==> config.mk <==
export PLATFORM = asap7
export DESIGN_NAME = reg_dest_scoreboard
export DESIGN_NICKNAME = d
export VERILOG_FILES = /design/src/rtl/reg_dest_scoreboard.sv
export SDC_FILE = /design/constraint.sdc
export NUM_CORES = 1
export LEC_CHECK = 0
export ABC_CLOCK_PERIOD_IN_PS = 1060
export BUFFER_PORTS_ARGS = -buffer_cell BUFx2_ASAP7_75t_R
export CAP_MARGIN = 20
export CORE_MARGIN = 1
export CORE_UTILIZATION = 60
export CORNER = BC
export DETAILED_ROUTE_END_ITERATION = 6
export PLACE_DENSITY = 0.83
export SYNTH_ARGS = -nofsm -noshare
export SYNTH_HDL_FRONTEND = slang
export SYNTH_SLANG_ARGS = --single-unit
==> constraint.sdc <==
# times in ps, capacitances in fF
create_clock -name clk -period 1060 [get_ports clk]
set_input_delay 159 -clock clk [delete_from_list [all_inputs] [get_ports clk]]
set_output_delay 159 -clock clk [all_outputs]
set_load 2 [all_outputs]
==> src/rtl/reg_dest_scoreboard.sv <==
// Destination-register scoreboard: tracks outstanding writes per architectural
// register, flags source hazards, and produces the one-hot register-file write enable.
module reg_dest_scoreboard #(
  parameter int AW   = 5,
  parameter int NREG = 32
) (
  input  logic            clk,
  input  logic            rst,
  input  logic            iss_valid,
  input  logic [AW-1:0]   iss_dest,
  output logic            iss_ready,
  input  logic            wb_valid,
  input  logic [AW-1:0]   wb_dest,
  output logic [NREG-1:0] wb_we_onehot,
  input  logic [AW-1:0]   rs_addr,
  input  logic [AW-1:0]   rt_addr,
  output logic            rs_busy,
  output logic            rt_busy,
  output logic [AW:0]     pend_count,
  output logic            wb_err
);

  logic [NREG-1:0] pending_q, pending_d;
  logic [NREG-1:0] wb_we_q, wb_we_d;
  logic [AW:0]     pend_count_q, pend_count_d;
  logic            wb_err_q, wb_err_d;

  logic wb_hit;
  logic iss_set;
  logic wb_clr;

  assign wb_hit  = wb_valid & (wb_dest != '0);
  // A retiring write to the same register frees the slot in the same cycle.
  assign iss_ready = ~pending_q[iss_dest] | (wb_hit & (wb_dest == iss_dest));
  assign iss_set   = iss_valid & iss_ready & (iss_dest != '0);
  assign wb_clr    = wb_hit & pending_q[wb_dest];

  assign rs_busy = pending_q[rs_addr] & ~(wb_hit & (wb_dest == rs_addr));
  assign rt_busy = pending_q[rt_addr] & ~(wb_hit & (wb_dest == rt_addr));

  always_comb begin
    pending_d = pending_q;
    if (wb_hit) pending_d[wb_dest] = 1'b0;
    if (iss_set) pending_d[iss_dest] = 1'b1;
  end

  always_comb begin
    wb_we_d = '0;
    if (wb_hit) wb_we_d[wb_dest] = 1'b1;
  end

  // Clear-then-set on the same register nets to zero: +1 and -1 cancel.
  always_comb begin
    pend_count_d = pend_count_q + (AW+1)'(iss_set) - (AW+1)'(wb_clr);
  end

  assign wb_err_d = wb_err_q | (wb_hit & ~pending_q[wb_dest]);

  always_ff @(posedge clk) begin
    if (rst) begin
      pending_q    <= '0;
      wb_we_q      <= '0;
      pend_count_q <= '0;
      wb_err_q     <= 1'b0;
    end else begin
      pending_q    <= pending_d;
      wb_we_q      <= wb_we_d;
      pend_count_q <= pend_count_d;
      wb_err_q     <= wb_err_d;
    end
  end

  assign wb_we_onehot = wb_we_q;
  assign pend_count   = pend_count_q;
  assign wb_err       = wb_err_q;

endmodule

==> results of run 1 <==
[state kept, by name (all words and copies together), names as in the netlist]
register	cells
pending_q	31
wb_err	1
wb_we_onehot	32
pend_count	6
[Yosys cell counts (all sizes together), types with 3 or more instances]
master / count
AO32: 3
AND5: 5
OA21: 43
AND4: 4
OR5: 5
AOI21: 7
OAI21: 7
XOR2: 4
AO21: 46
NAND2: 58
DFFHQN: 70
OR4: 4
OR3: 28
OA211: 52
AND2: 19
AND3: 48
INV: 84
BUF: 39
NOR2: 42
XNOR2: 19
[power by group through the flow]
| stage | clock network [mW] | registers [mW] | logic [mW] |
|---|---|---|---|
| 3_3_place_gp | 0 | 0.115 | 0.0726 |
| 4_1_cts | 0.0748 | 0.111 | 0.0740 |
| 2_1_floorplan | 0 | 0.114 | 0.0665 |
| 3_5_place_dp | 0 | 0.115 | 0.0739 |
| 5_1_grt | 0.0779 | 0.112 | 0.0773 |
| 6_report | 0.0746 | 0.111 | 0.0741 |
[metrics by stage]
stage | hold WS [ps] | utilization, %
after floorplan | 35.3 | -
after global placement | 37.5 | 64.7
after detailed placement | 37.1 | 64.7
after CTS | 37.2 | 66.7
after global routing | 38.7 | 66.7
final | 37.6 | 66.7
[path summary, 6_finish.rpt]
kind / to / cells past startpoint / slack, ps
max: iss_ready / 8 / 535
min: wb_err / 1 / 38
max reg2reg: pend_count[4] / 14 / 710
min reg2reg: wb_err / 1 / 38
[area by class of cell]
type | instances | area [um^2]
Multi-Input combinational cell | 401 | 41.6
Inverter | 84 | 3.73
Tie cell | 1 | 0.0437
Sequential cell | 70 | 20.4
Clock inverter | 6 | 1.05
Tap cell | 78 | 2.27
Fill cell | 600 | 37.5
Clock buffer | 10 | 1.15
Timing Repair Buffer | 66 | 4.83
[routing by layer]
metal,vias to the layer above,wire length [um],track usage [%]
M2,2791,497,24.4
M4,45,181,3.13
M3,349,749,23.8
M6,0,0,0
M7,-,0,0
M1,2079,-,-
M5,0,35,2.63
[worst max-delay path, stage by stage]
cell    delay (ps)
BUFx2           44
INVx1           31
AO21x1          21
NOR3x1          12
OR5x1           34
OA31x2          26
INVx3            9
BUFx2           16
[cell families (layout without fill, tap and decap cells)]
group,count (synthesis),after routing
AND/OR/NAND/NOR,216,216
AO/OA/AOI/OAI,161,161
buffers and inverters,123,166
flip-flops,70,70
XOR/XNOR,23,23
adder cells (fa/ha/maj),1,1
other,1,1
==> flow_summary_export.csv, run 1 <==
group,metric,value,unit
setup_path,end_kind,"primary output",
setup_path,worstPathArrival,366,ps
place,portBuffers,65,
die,die_y,12.7,um
timing,hold_violations,0,
power,peakVddDrop,0.00221,V
setup_path,critPathKind,"in2out",
cts,cts.htree.levels,3,
route,drc,0,
yosys,synth_xor_area_share,5.36,%
route,detail-route-antenna-nets,0,
yosys,synth_warnings,1,
yosys,syn-num-nets,620,
global_route,track_usage,11.1,%
yosys,synth_area,69.3,um^2
cells_and_area,drive_gt1_share,38.2,%
power,clkPwrFrac,28.7,%
global_route,grt_start_max_net_pins,41,
global_route,grt_pass1_vias,4777,
yosys,ys_seq_elements,70,
die,initial_core_util,61.6,%
cts,clk_pin_slew,19,ps
cts,cts_resized,0,
cells_and_area,diodes,0,
route,vias_per_cell,7.35,
place,globalplace.congestion,0.611,
route,vias,5264,
cells_and_area,layout_common_cells,"81 x INVx1, 70 x DFFHQNx1, 65 x BUFx2, 58 x NAND2x1, 52 x OA211x2",
cts,cts_tree,"done",
timing,finalClockSkew,3.41,ps
cells_and_area,nNetsFinal,658,
place,dp_hpwl,1.09,mm
cells_and_area,area_growth_syn_to_layout,8.33,%
status,status,"complete, no violations",
cts,numCtsBuffers,9,
cells_and_area,fin_area,75.1,um^2
route,wirelength,1.46,mm
yosys,ys.flop_type,"DFFHQNx1",
timing,drv_slew,0,
route,dr.pass1.iters,4,
cts,clockRootBuffer,"BUFx4",
yosys,avgSynthCellArea,0.116,um^2
setup_path,regToRegStartpoint,"pending_q[29]",
setup_path,worst_setup_path_start_kind,"input port",
yosys,yosys.area_share.simple,29.9,%
timing,fin_ws,535,ps
timing,setup_viol,0,
yosys,synth_compound_area_share,24.5,%
cts,cts_sinks,70,
timing,grt_setup_unrepaired,"false",
setup_path,required,901,ps
cells_and_area,final_common_cell,"INVx1",
yosys,ys_types,36,
power,combPwrFrac,28.5,%
cts,cts_hold_buf,0,
timing,fmax,1910,MHz
power,power.leakage,50.4,nW
yosys,synth.yosys.seq_area_share,29.4,%
yosys,postSynthCellCount,595,
place,placed_cell_area,72.9,um^2
die,ios,66,
global_route,grt_pass1_wl,2.36,mm
power,p_sw_share,32.6,%
die,num_rows,39,
power,p_switching,84.8,uW
timing,period_minus_slack,525,ps
timing,slew_headroom,47.0,%
cts,clk_latency,49,ps
die,die_area,163,um^2
route,drt-initial-drc-count,184,
timing,finalCritPeriodShare,49.5,%
cells_and_area,instances_no_fill,716,
yosys,synthArstFlopShare,0,%
timing,setup_tns,0,ps
power,finalPower,260,uW
yosys,yosys.area_share.adder,0.294,%
timing,worst_pin_slew,169,ps
job,maxCapViolCount,0,
place,place_inst,700,
die,die_width,12.7,um
yosys,synth_comb_area_leader,"simple AND/OR/NAND/NOR gates",
route,wire_per_inst,2.04,um
power,p_int,175,uW
cts,clock_path_buffers,2,
yosys,yosysTopAreaCell,"DFFHQNx1",
place,pre_cts_slack,543,ps
die,core,113,um^2
worst_hold_path,hp-class,"reg2reg",
setup_path,crit_fanout,36,
cts,cts_setup_buffers,0,
yosys,ys_top_cells_by_area,"DFFHQNx1 29%, OA211x2 8.8%, NAND2x1 7.3%",
yosys,synth_top_area_share,29.4,%
worst_hold_path,hold_start,"wb_err",
global_route,gr-total-overflow,0,
power,seqPwrFrac,42.8,%
power,pwr_density_cell,3460,mW/mm^2
setup_path,crit_start,"iss_dest[0]",
No activity file was read; power rests on OpenSTA's default activity.
==> run 2: changes to the inputs <==
==> config.mk (replaced) <==
export PLATFORM = asap7
export DESIGN_NAME = reg_dest_scoreboard
export DESIGN_NICKNAME = d
export VERILOG_FILES = /design/src/rtl/reg_dest_scoreboard.sv
export SDC_FILE = /design/constraint.sdc
export NUM_CORES = 1
export LEC_CHECK = 0
export ABC_CLOCK_PERIOD_IN_PS = 422
export BUFFER_PORTS_ARGS = -buffer_cell BUFx2_ASAP7_75t_R
export CAP_MARGIN = 20
export CORE_MARGIN = 1
export CORE_UTILIZATION = 53
export CORNER = BC
export DETAILED_ROUTE_END_ITERATION = 6
export PLACE_DENSITY = 0.78
export SYNTH_ARGS = -nofsm -noshare
export SYNTH_HDL_FRONTEND = slang
export SYNTH_SLANG_ARGS = --single-unit
==> constraint.sdc (replaced) <==
# times in ps, capacitances in fF
create_clock -name clk -period 422 [get_ports clk]
set_input_delay 63.3 -clock clk [delete_from_list [all_inputs] [get_ports clk]]
set_output_delay 63.3 -clock clk [all_outputs]
set_load 2 [all_outputs]
==> flow_summary_export.csv, run 2 (same netlist as run 1, synthesis figures left out) <==
group,metric,value,unit
worst_hold_path,min_path_cells,2,
global_route,track_usage,10.4,%
timing,period_minus_slack,355,ps
setup_path,worstRegToRegCells,14,
cells_and_area,nNetsFinal,665,
die,die_y,13.4,um
setup_path,worstPathArrival,394,ps
setup_path,critPathKind,"in2reg",
place,globalplace.congestion,0.612,
timing,setup_tns,0,ps
timing,slew_headroom,47.8,%
place,place_inst,713,
timing,drv_slew,0,
timing,hold_ws,38.6,ps
route,drt-initial-drc-count,118,
power,pwr_density_cell,8810,mW/mm^2
cells_and_area,final_common_cell,"INVx1",
cells_and_area,drive_gt1_share,38.9,%
global_route,m2_usage,23.4,%
cells_and_area,post-route-util,58.8,%
cts,cts_setup_buffers,0,
setup_path,worst_setup_path_start_kind,"input port",
place,portBuffers,65,
worst_hold_path,hp-class,"in2reg",
cells_and_area,largest_reg_flops,32,
cts,cts_tree,"done",
route,wire_per_inst,2.10,um
cts,clock_path_buffers,2,
cells_and_area,n_fill_cell,673,
cts,clk_pin_slew,18,ps
power,power.leakage,51.3,nW
job,maxCapViolCount,0,
place,dp_hpwl,1.15,mm
cts,cts_resized,0,
route,detail-route-antenna-nets,0,
timing,grt_setup_unrepaired,"false",
die,die_width,13.4,um
cells_and_area,layout_common_cells,"81 x INVx1, 70 x DFFHQNx1, 65 x BUFx2, 58 x NAND2x1, 52 x OA211x2",
route,dr.pass1.iters,4,
route,vias,5397,
die,core,129,um^2
timing,hold_violations,0,
setup_path,end_kind,"register",
cts,clockRootBuffer,"BUFx4",
global_route,use_m3,21.7,%
timing,worst_pin_slew,167,ps
die,ios,66,
die,initial_core_util,53.6,%
setup_path,required,462,ps
die,die_area,180,um^2
status,status,"complete, no violations",
cells_and_area,instances_no_fill,729,
cts,cts.htree.levels,3,
power,peakVddDrop,0.00351,V
global_route,grt_start_max_net_pins,33,
cts,numCtsBuffers,9,
cts,clk_latency,48,ps
route,drc,0,
timing,finalClockSkew,3.85,ps
timing,setup_viol,0,
cells_and_area,area_growth_syn_to_layout,9.68,%
route,wirelength,1.53,mm
global_route,gr-max-usage-layer,"M2",
global_route,gr-total-overflow,0,
timing,fmax,2820,MHz
die,num_rows,42,
global_route,grt_pass1_wl,2.39,mm
setup_path,crit_fanout,10,
cells_and_area,diodes,0,
route,vias_per_cell,7.40,
global_route,grt_pass1_vias,4715,
cts,cts_sinks,70,
cts,cts_hold_buf,0,
global_route,use_m4,2.77,%
timing,finalCritPeriodShare,84.0,%
run 2: worst max-delay path: stages:
cell and delay, ps:
BUFx2 22, INVx1 24, OR3x1 32, NOR3x1 16, OR5x1 34, OA31x2 26, OR2x2 26, XOR2x2 30
NOR2x1 11, FAx1 29, OR4x1 20, INVx1 6, AO21x1 16, XNOR2x2 20, AND2x2 14
run 2: where the power goes:
group | internal (mW) | leakage, nW | total (mW) | switching, mW
logic | 0.0962 | 38.2 | 0.189 | 0.0923
clock network | 0.0939 | 1.63 | 0.201 | 0.107
registers | 0.266 | 11.5 | 0.280 | 0.0140
total | 0.456 | 51.3 | 0.670 | 0.214
run 2: through the flow:
stage          setup WS (ps)  total power, mW  cell area [um^2]
2_1_floorplan           51.0            0.452              69.3
3_3_place_gp            27.2            0.475              73.8
4_1_cts                 72.9            0.670              76.0
5_1_grt                 61.5            0.686              76.0
6_report                67.5            0.670              76.0
3_5_place_dp            16.7            0.477              73.8
run 2: layout make-up:
cell class | instances | area [um^2] | share of cell area, %
timing repair buffer | 73 | 5.61 | 7.38
tie | 1 | 0.0437 | 0.0575
clock buffer | 10 | 1.36 | 1.78
multi-input combinational | 401 | 41.6 | 54.7
tap | 84 | 2.45 | 3.22
clock inverter | 6 | 0.816 | 1.07
inverter | 84 | 3.73 | 4.91
sequential | 70 | 20.4 | 26.9
run 2: worst paths after layout:
path                                     from  slack [ps]              end
worst max register to register  pending_q[31]          73    pend_count[4]
worst max-delay path              iss_dest[2]          67    pend_count[4]
worst min register to register         wb_err          39           wb_err
worst min-delay path                 wb_valid          39  wb_we_onehot[1]
run 2: routing by layer:
| metal | vias up | share of wire (%) | wire [um] |
|---|---|---|---|
| M2 | 2883 | 36 | 547 |
| M4 | 42 | 11 | 175 |
| M7 | - | 0 | 0 |
| M5 | 0 | 2.6 | 40 |
| M1 | 2093 | - | - |
| M3 | 379 | 50 | 770 |
| M6 | 0 | 0 | 0 |
==> run 3: changes to the inputs <==
==> config.mk (replaced) <==
export PLATFORM = asap7
export DESIGN_NAME = reg_dest_scoreboard
export DESIGN_NICKNAME = d
export VERILOG_FILES = /design/src/rtl/reg_dest_scoreboard.sv
export SDC_FILE = /design/constraint.sdc
export NUM_CORES = 1
export LEC_CHECK = 0
export ABC_CLOCK_PERIOD_IN_PS = 330
export BUFFER_PORTS_ARGS = -buffer_cell BUFx2_ASAP7_75t_R
export CAP_MARGIN = 20
export CORE_MARGIN = 1
export CORE_UTILIZATION = 59
export CORNER = BC
export DETAILED_ROUTE_END_ITERATION = 6
export PLACE_DENSITY = 0.82
export SYNTH_ARGS = -nofsm -noshare
export SYNTH_HDL_FRONTEND = slang
export SYNTH_SLANG_ARGS = --single-unit
==> constraint.sdc (replaced) <==
# times in ps, capacitances in fF
create_clock -name clk -period 330 [get_ports clk]
set_input_delay 49.5 -clock clk [delete_from_list [all_inputs] [get_ports clk]]
set_output_delay 49.5 -clock clk [all_outputs]
set_load 2 [all_outputs]
==> flow_summary_export.csv, run 3 (same netlist as run 1, synthesis figures left out) <==
group,metric,value,unit
timing,grt_setup_unrepaired,"false",
place,portBuffers,65,
power,power.leakage,57.0,nW
die,initial_core_util,60.9,%
power,pwr_density_cell,10400,mW/mm^2
job,maxCapViolCount,0,
timing,finalCritPeriodShare,96.9,%
cts,clk_latency,49,ps
cells_and_area,final_common_cell,"INVx1",
timing,worst_pin_slew,164,ps
route,wirelength,1.61,mm
timing,hold_violations,0,
timing,slew_headroom,48.7,%
global_route,gr-total-overflow,0,
setup_path,worstPathArrival,360,ps
route,drc,0,
die,core,114,um^2
die,die_y,12.8,um
cts,cts_hold_buf,0,
place,globalplace.congestion,0.629,
global_route,grt_start_max_net_pins,33,
worst_hold_path,whs_endpoint,"wb_we_onehot[1]",
timing,fmax,3130,MHz
route,vias,5710,
die,num_rows,39,
setup_path,critPathKind,"reg2reg",
power,peakVddDrop,0.00749,V
setup_path,timing.rr.end,"pend_count[4]",
setup_path,r2r_slack,10,ps
global_route,grt_pass1_vias,5148,
place,dp_hpwl,1.25,mm
route,wire_per_inst,2.06,um
timing,finalClockSkew,4.10,ps
route,vias_per_cell,7.29,
timing,hold_ws,24.7,ps
global_route,grt_pass1_wl,2.51,mm
cts,numCtsBuffers,9,
cts,clock_path_buffers,2,
cts,cts.htree.levels,3,
cts,cts_resized,0,
cts,clk_pin_slew,22,ps
timing,setup_viol,0,
cells_and_area,diodes,0,
cells_and_area,layout_common_cells,"80 x INVx1, 69 x DFFHQNx1, 65 x BUFx2, 62 x BUFx3, 58 x NAND2x1",
setup_path,crit_fanout,4,
cts,cts_setup_buffers,0,
cells_and_area,area_growth_syn_to_layout,16.8,%
global_route,track_usage,11.9,%
route,detail-route-antenna-nets,0,
status,status,"complete, no violations",
setup_path,worst_setup_path_start_kind,"register",
timing,drv_slew,0,
power,finalPower,840,uW
setup_path,regToRegStartpoint,"pending_q[31]",
cells_and_area,largest_reg_flops,32,
die,ios,66,
worst_hold_path,hp-class,"in2reg",
cts,clockRootBuffer,"BUFx4",
cts,cts_tree,"done",
die,die_width,12.8,um
die,die_area,165,um^2
route,dr.pass1.iters,4,
route,drt-initial-drc-count,145,
cells_and_area,drive_gt1_share,44.5,%
cts,cts_sinks,70,
worst_hold_path,hold_start,"wb_valid",
worst_hold_path,min_path_cells,2,
timing,period_minus_slack,320,ps
setup_path,worstRegToRegCells,14,
setup_path,end_kind,"register",
setup_path,required,370,ps
cells_and_area,nNetsFinal,725,
run 3: changes by cell type in the layout (fill, tap and decap cells not counted), sizes merged:
cell  delta
INV      +1
BUF     +59
run 3: where the power goes:
group          internal [mW]  switching, mW  total, mW
clock                 0.0825          0.141      0.223
combinational          0.138          0.123      0.261
sequential             0.340         0.0169      0.357
total                  0.560          0.281      0.840
run 3: through the flow:
stage	util [%]	cells	setup TNS (ps)	area [um^2]	setup WS (ps)
finish	71.2	783	0	81.0	10.2
global route	71.2	783	0	81.0	0.323
CTS	71.2	783	0	81.0	5.96
detailed placement	69.6	767	-52.9	79.1	-31.5
global placement	69.6	767	-43.4	79.1	-26.2
floorplan	-	595	-38.3	70.1	-23.4
run 3: worst max path at each step:
| stage | cells after the start | startpoint | end | slack [ps] |
|---|---|---|---|---|
| detailed placement | 17 | iss_dest[0] | pend_count[4] | -31 |
| floorplan | 15 | iss_dest[0] | pend_count[4] | -23 |
| global placement | 17 | iss_dest[0] | pend_count[4] | -26 |
| finish | 14 | pending_q[31] | pend_count[4] | 10 |
| global route | 14 | pending_q[31] | pend_count[4] | 0.3 |
| CTS | 14 | pending_q[31] | pend_count[4] | 6 |
run 3: layout make-up:
| cell class | count | area (um^2) |
|---|---|---|
| multi-input combinational | 401 | 41.6 |
| fill | 607 | 32.7 |
| sequential | 70 | 20.4 |
| timing repair buffer | 133 | 11.0 |
| inverter | 84 | 3.75 |
| tap | 78 | 2.27 |
| clock buffer | 9 | 0.919 |
| clock inverter | 7 | 0.919 |
| tie | 1 | 0.0437 |
run 3: critical path: stages (launching register included):
cell	delay, ps
DFFHQNx2	52
NAND2x1	7
OA211x2	25
AO21x1	16
OR5x1	34
OA31x2	19
OR2x2	18
XOR2x2	26
NOR2x1	10
FAx1	27
OR4x1	18
INVx1	6
AO21x1	16
XNOR2x2	21
AND2x2	14
run 3: routing by layer:
metal  vias up  wire [um]  global-route usage, %  share of wire, %
M3         401        838                   25.9                52
M7           -          0                      0                 0
M5           0         40                   2.88               2.5
M1        2215          -                      -                 -
M6           0          0                      0                 0
M2        3048        528                   25.3                33
M4          46        205                   3.04                13
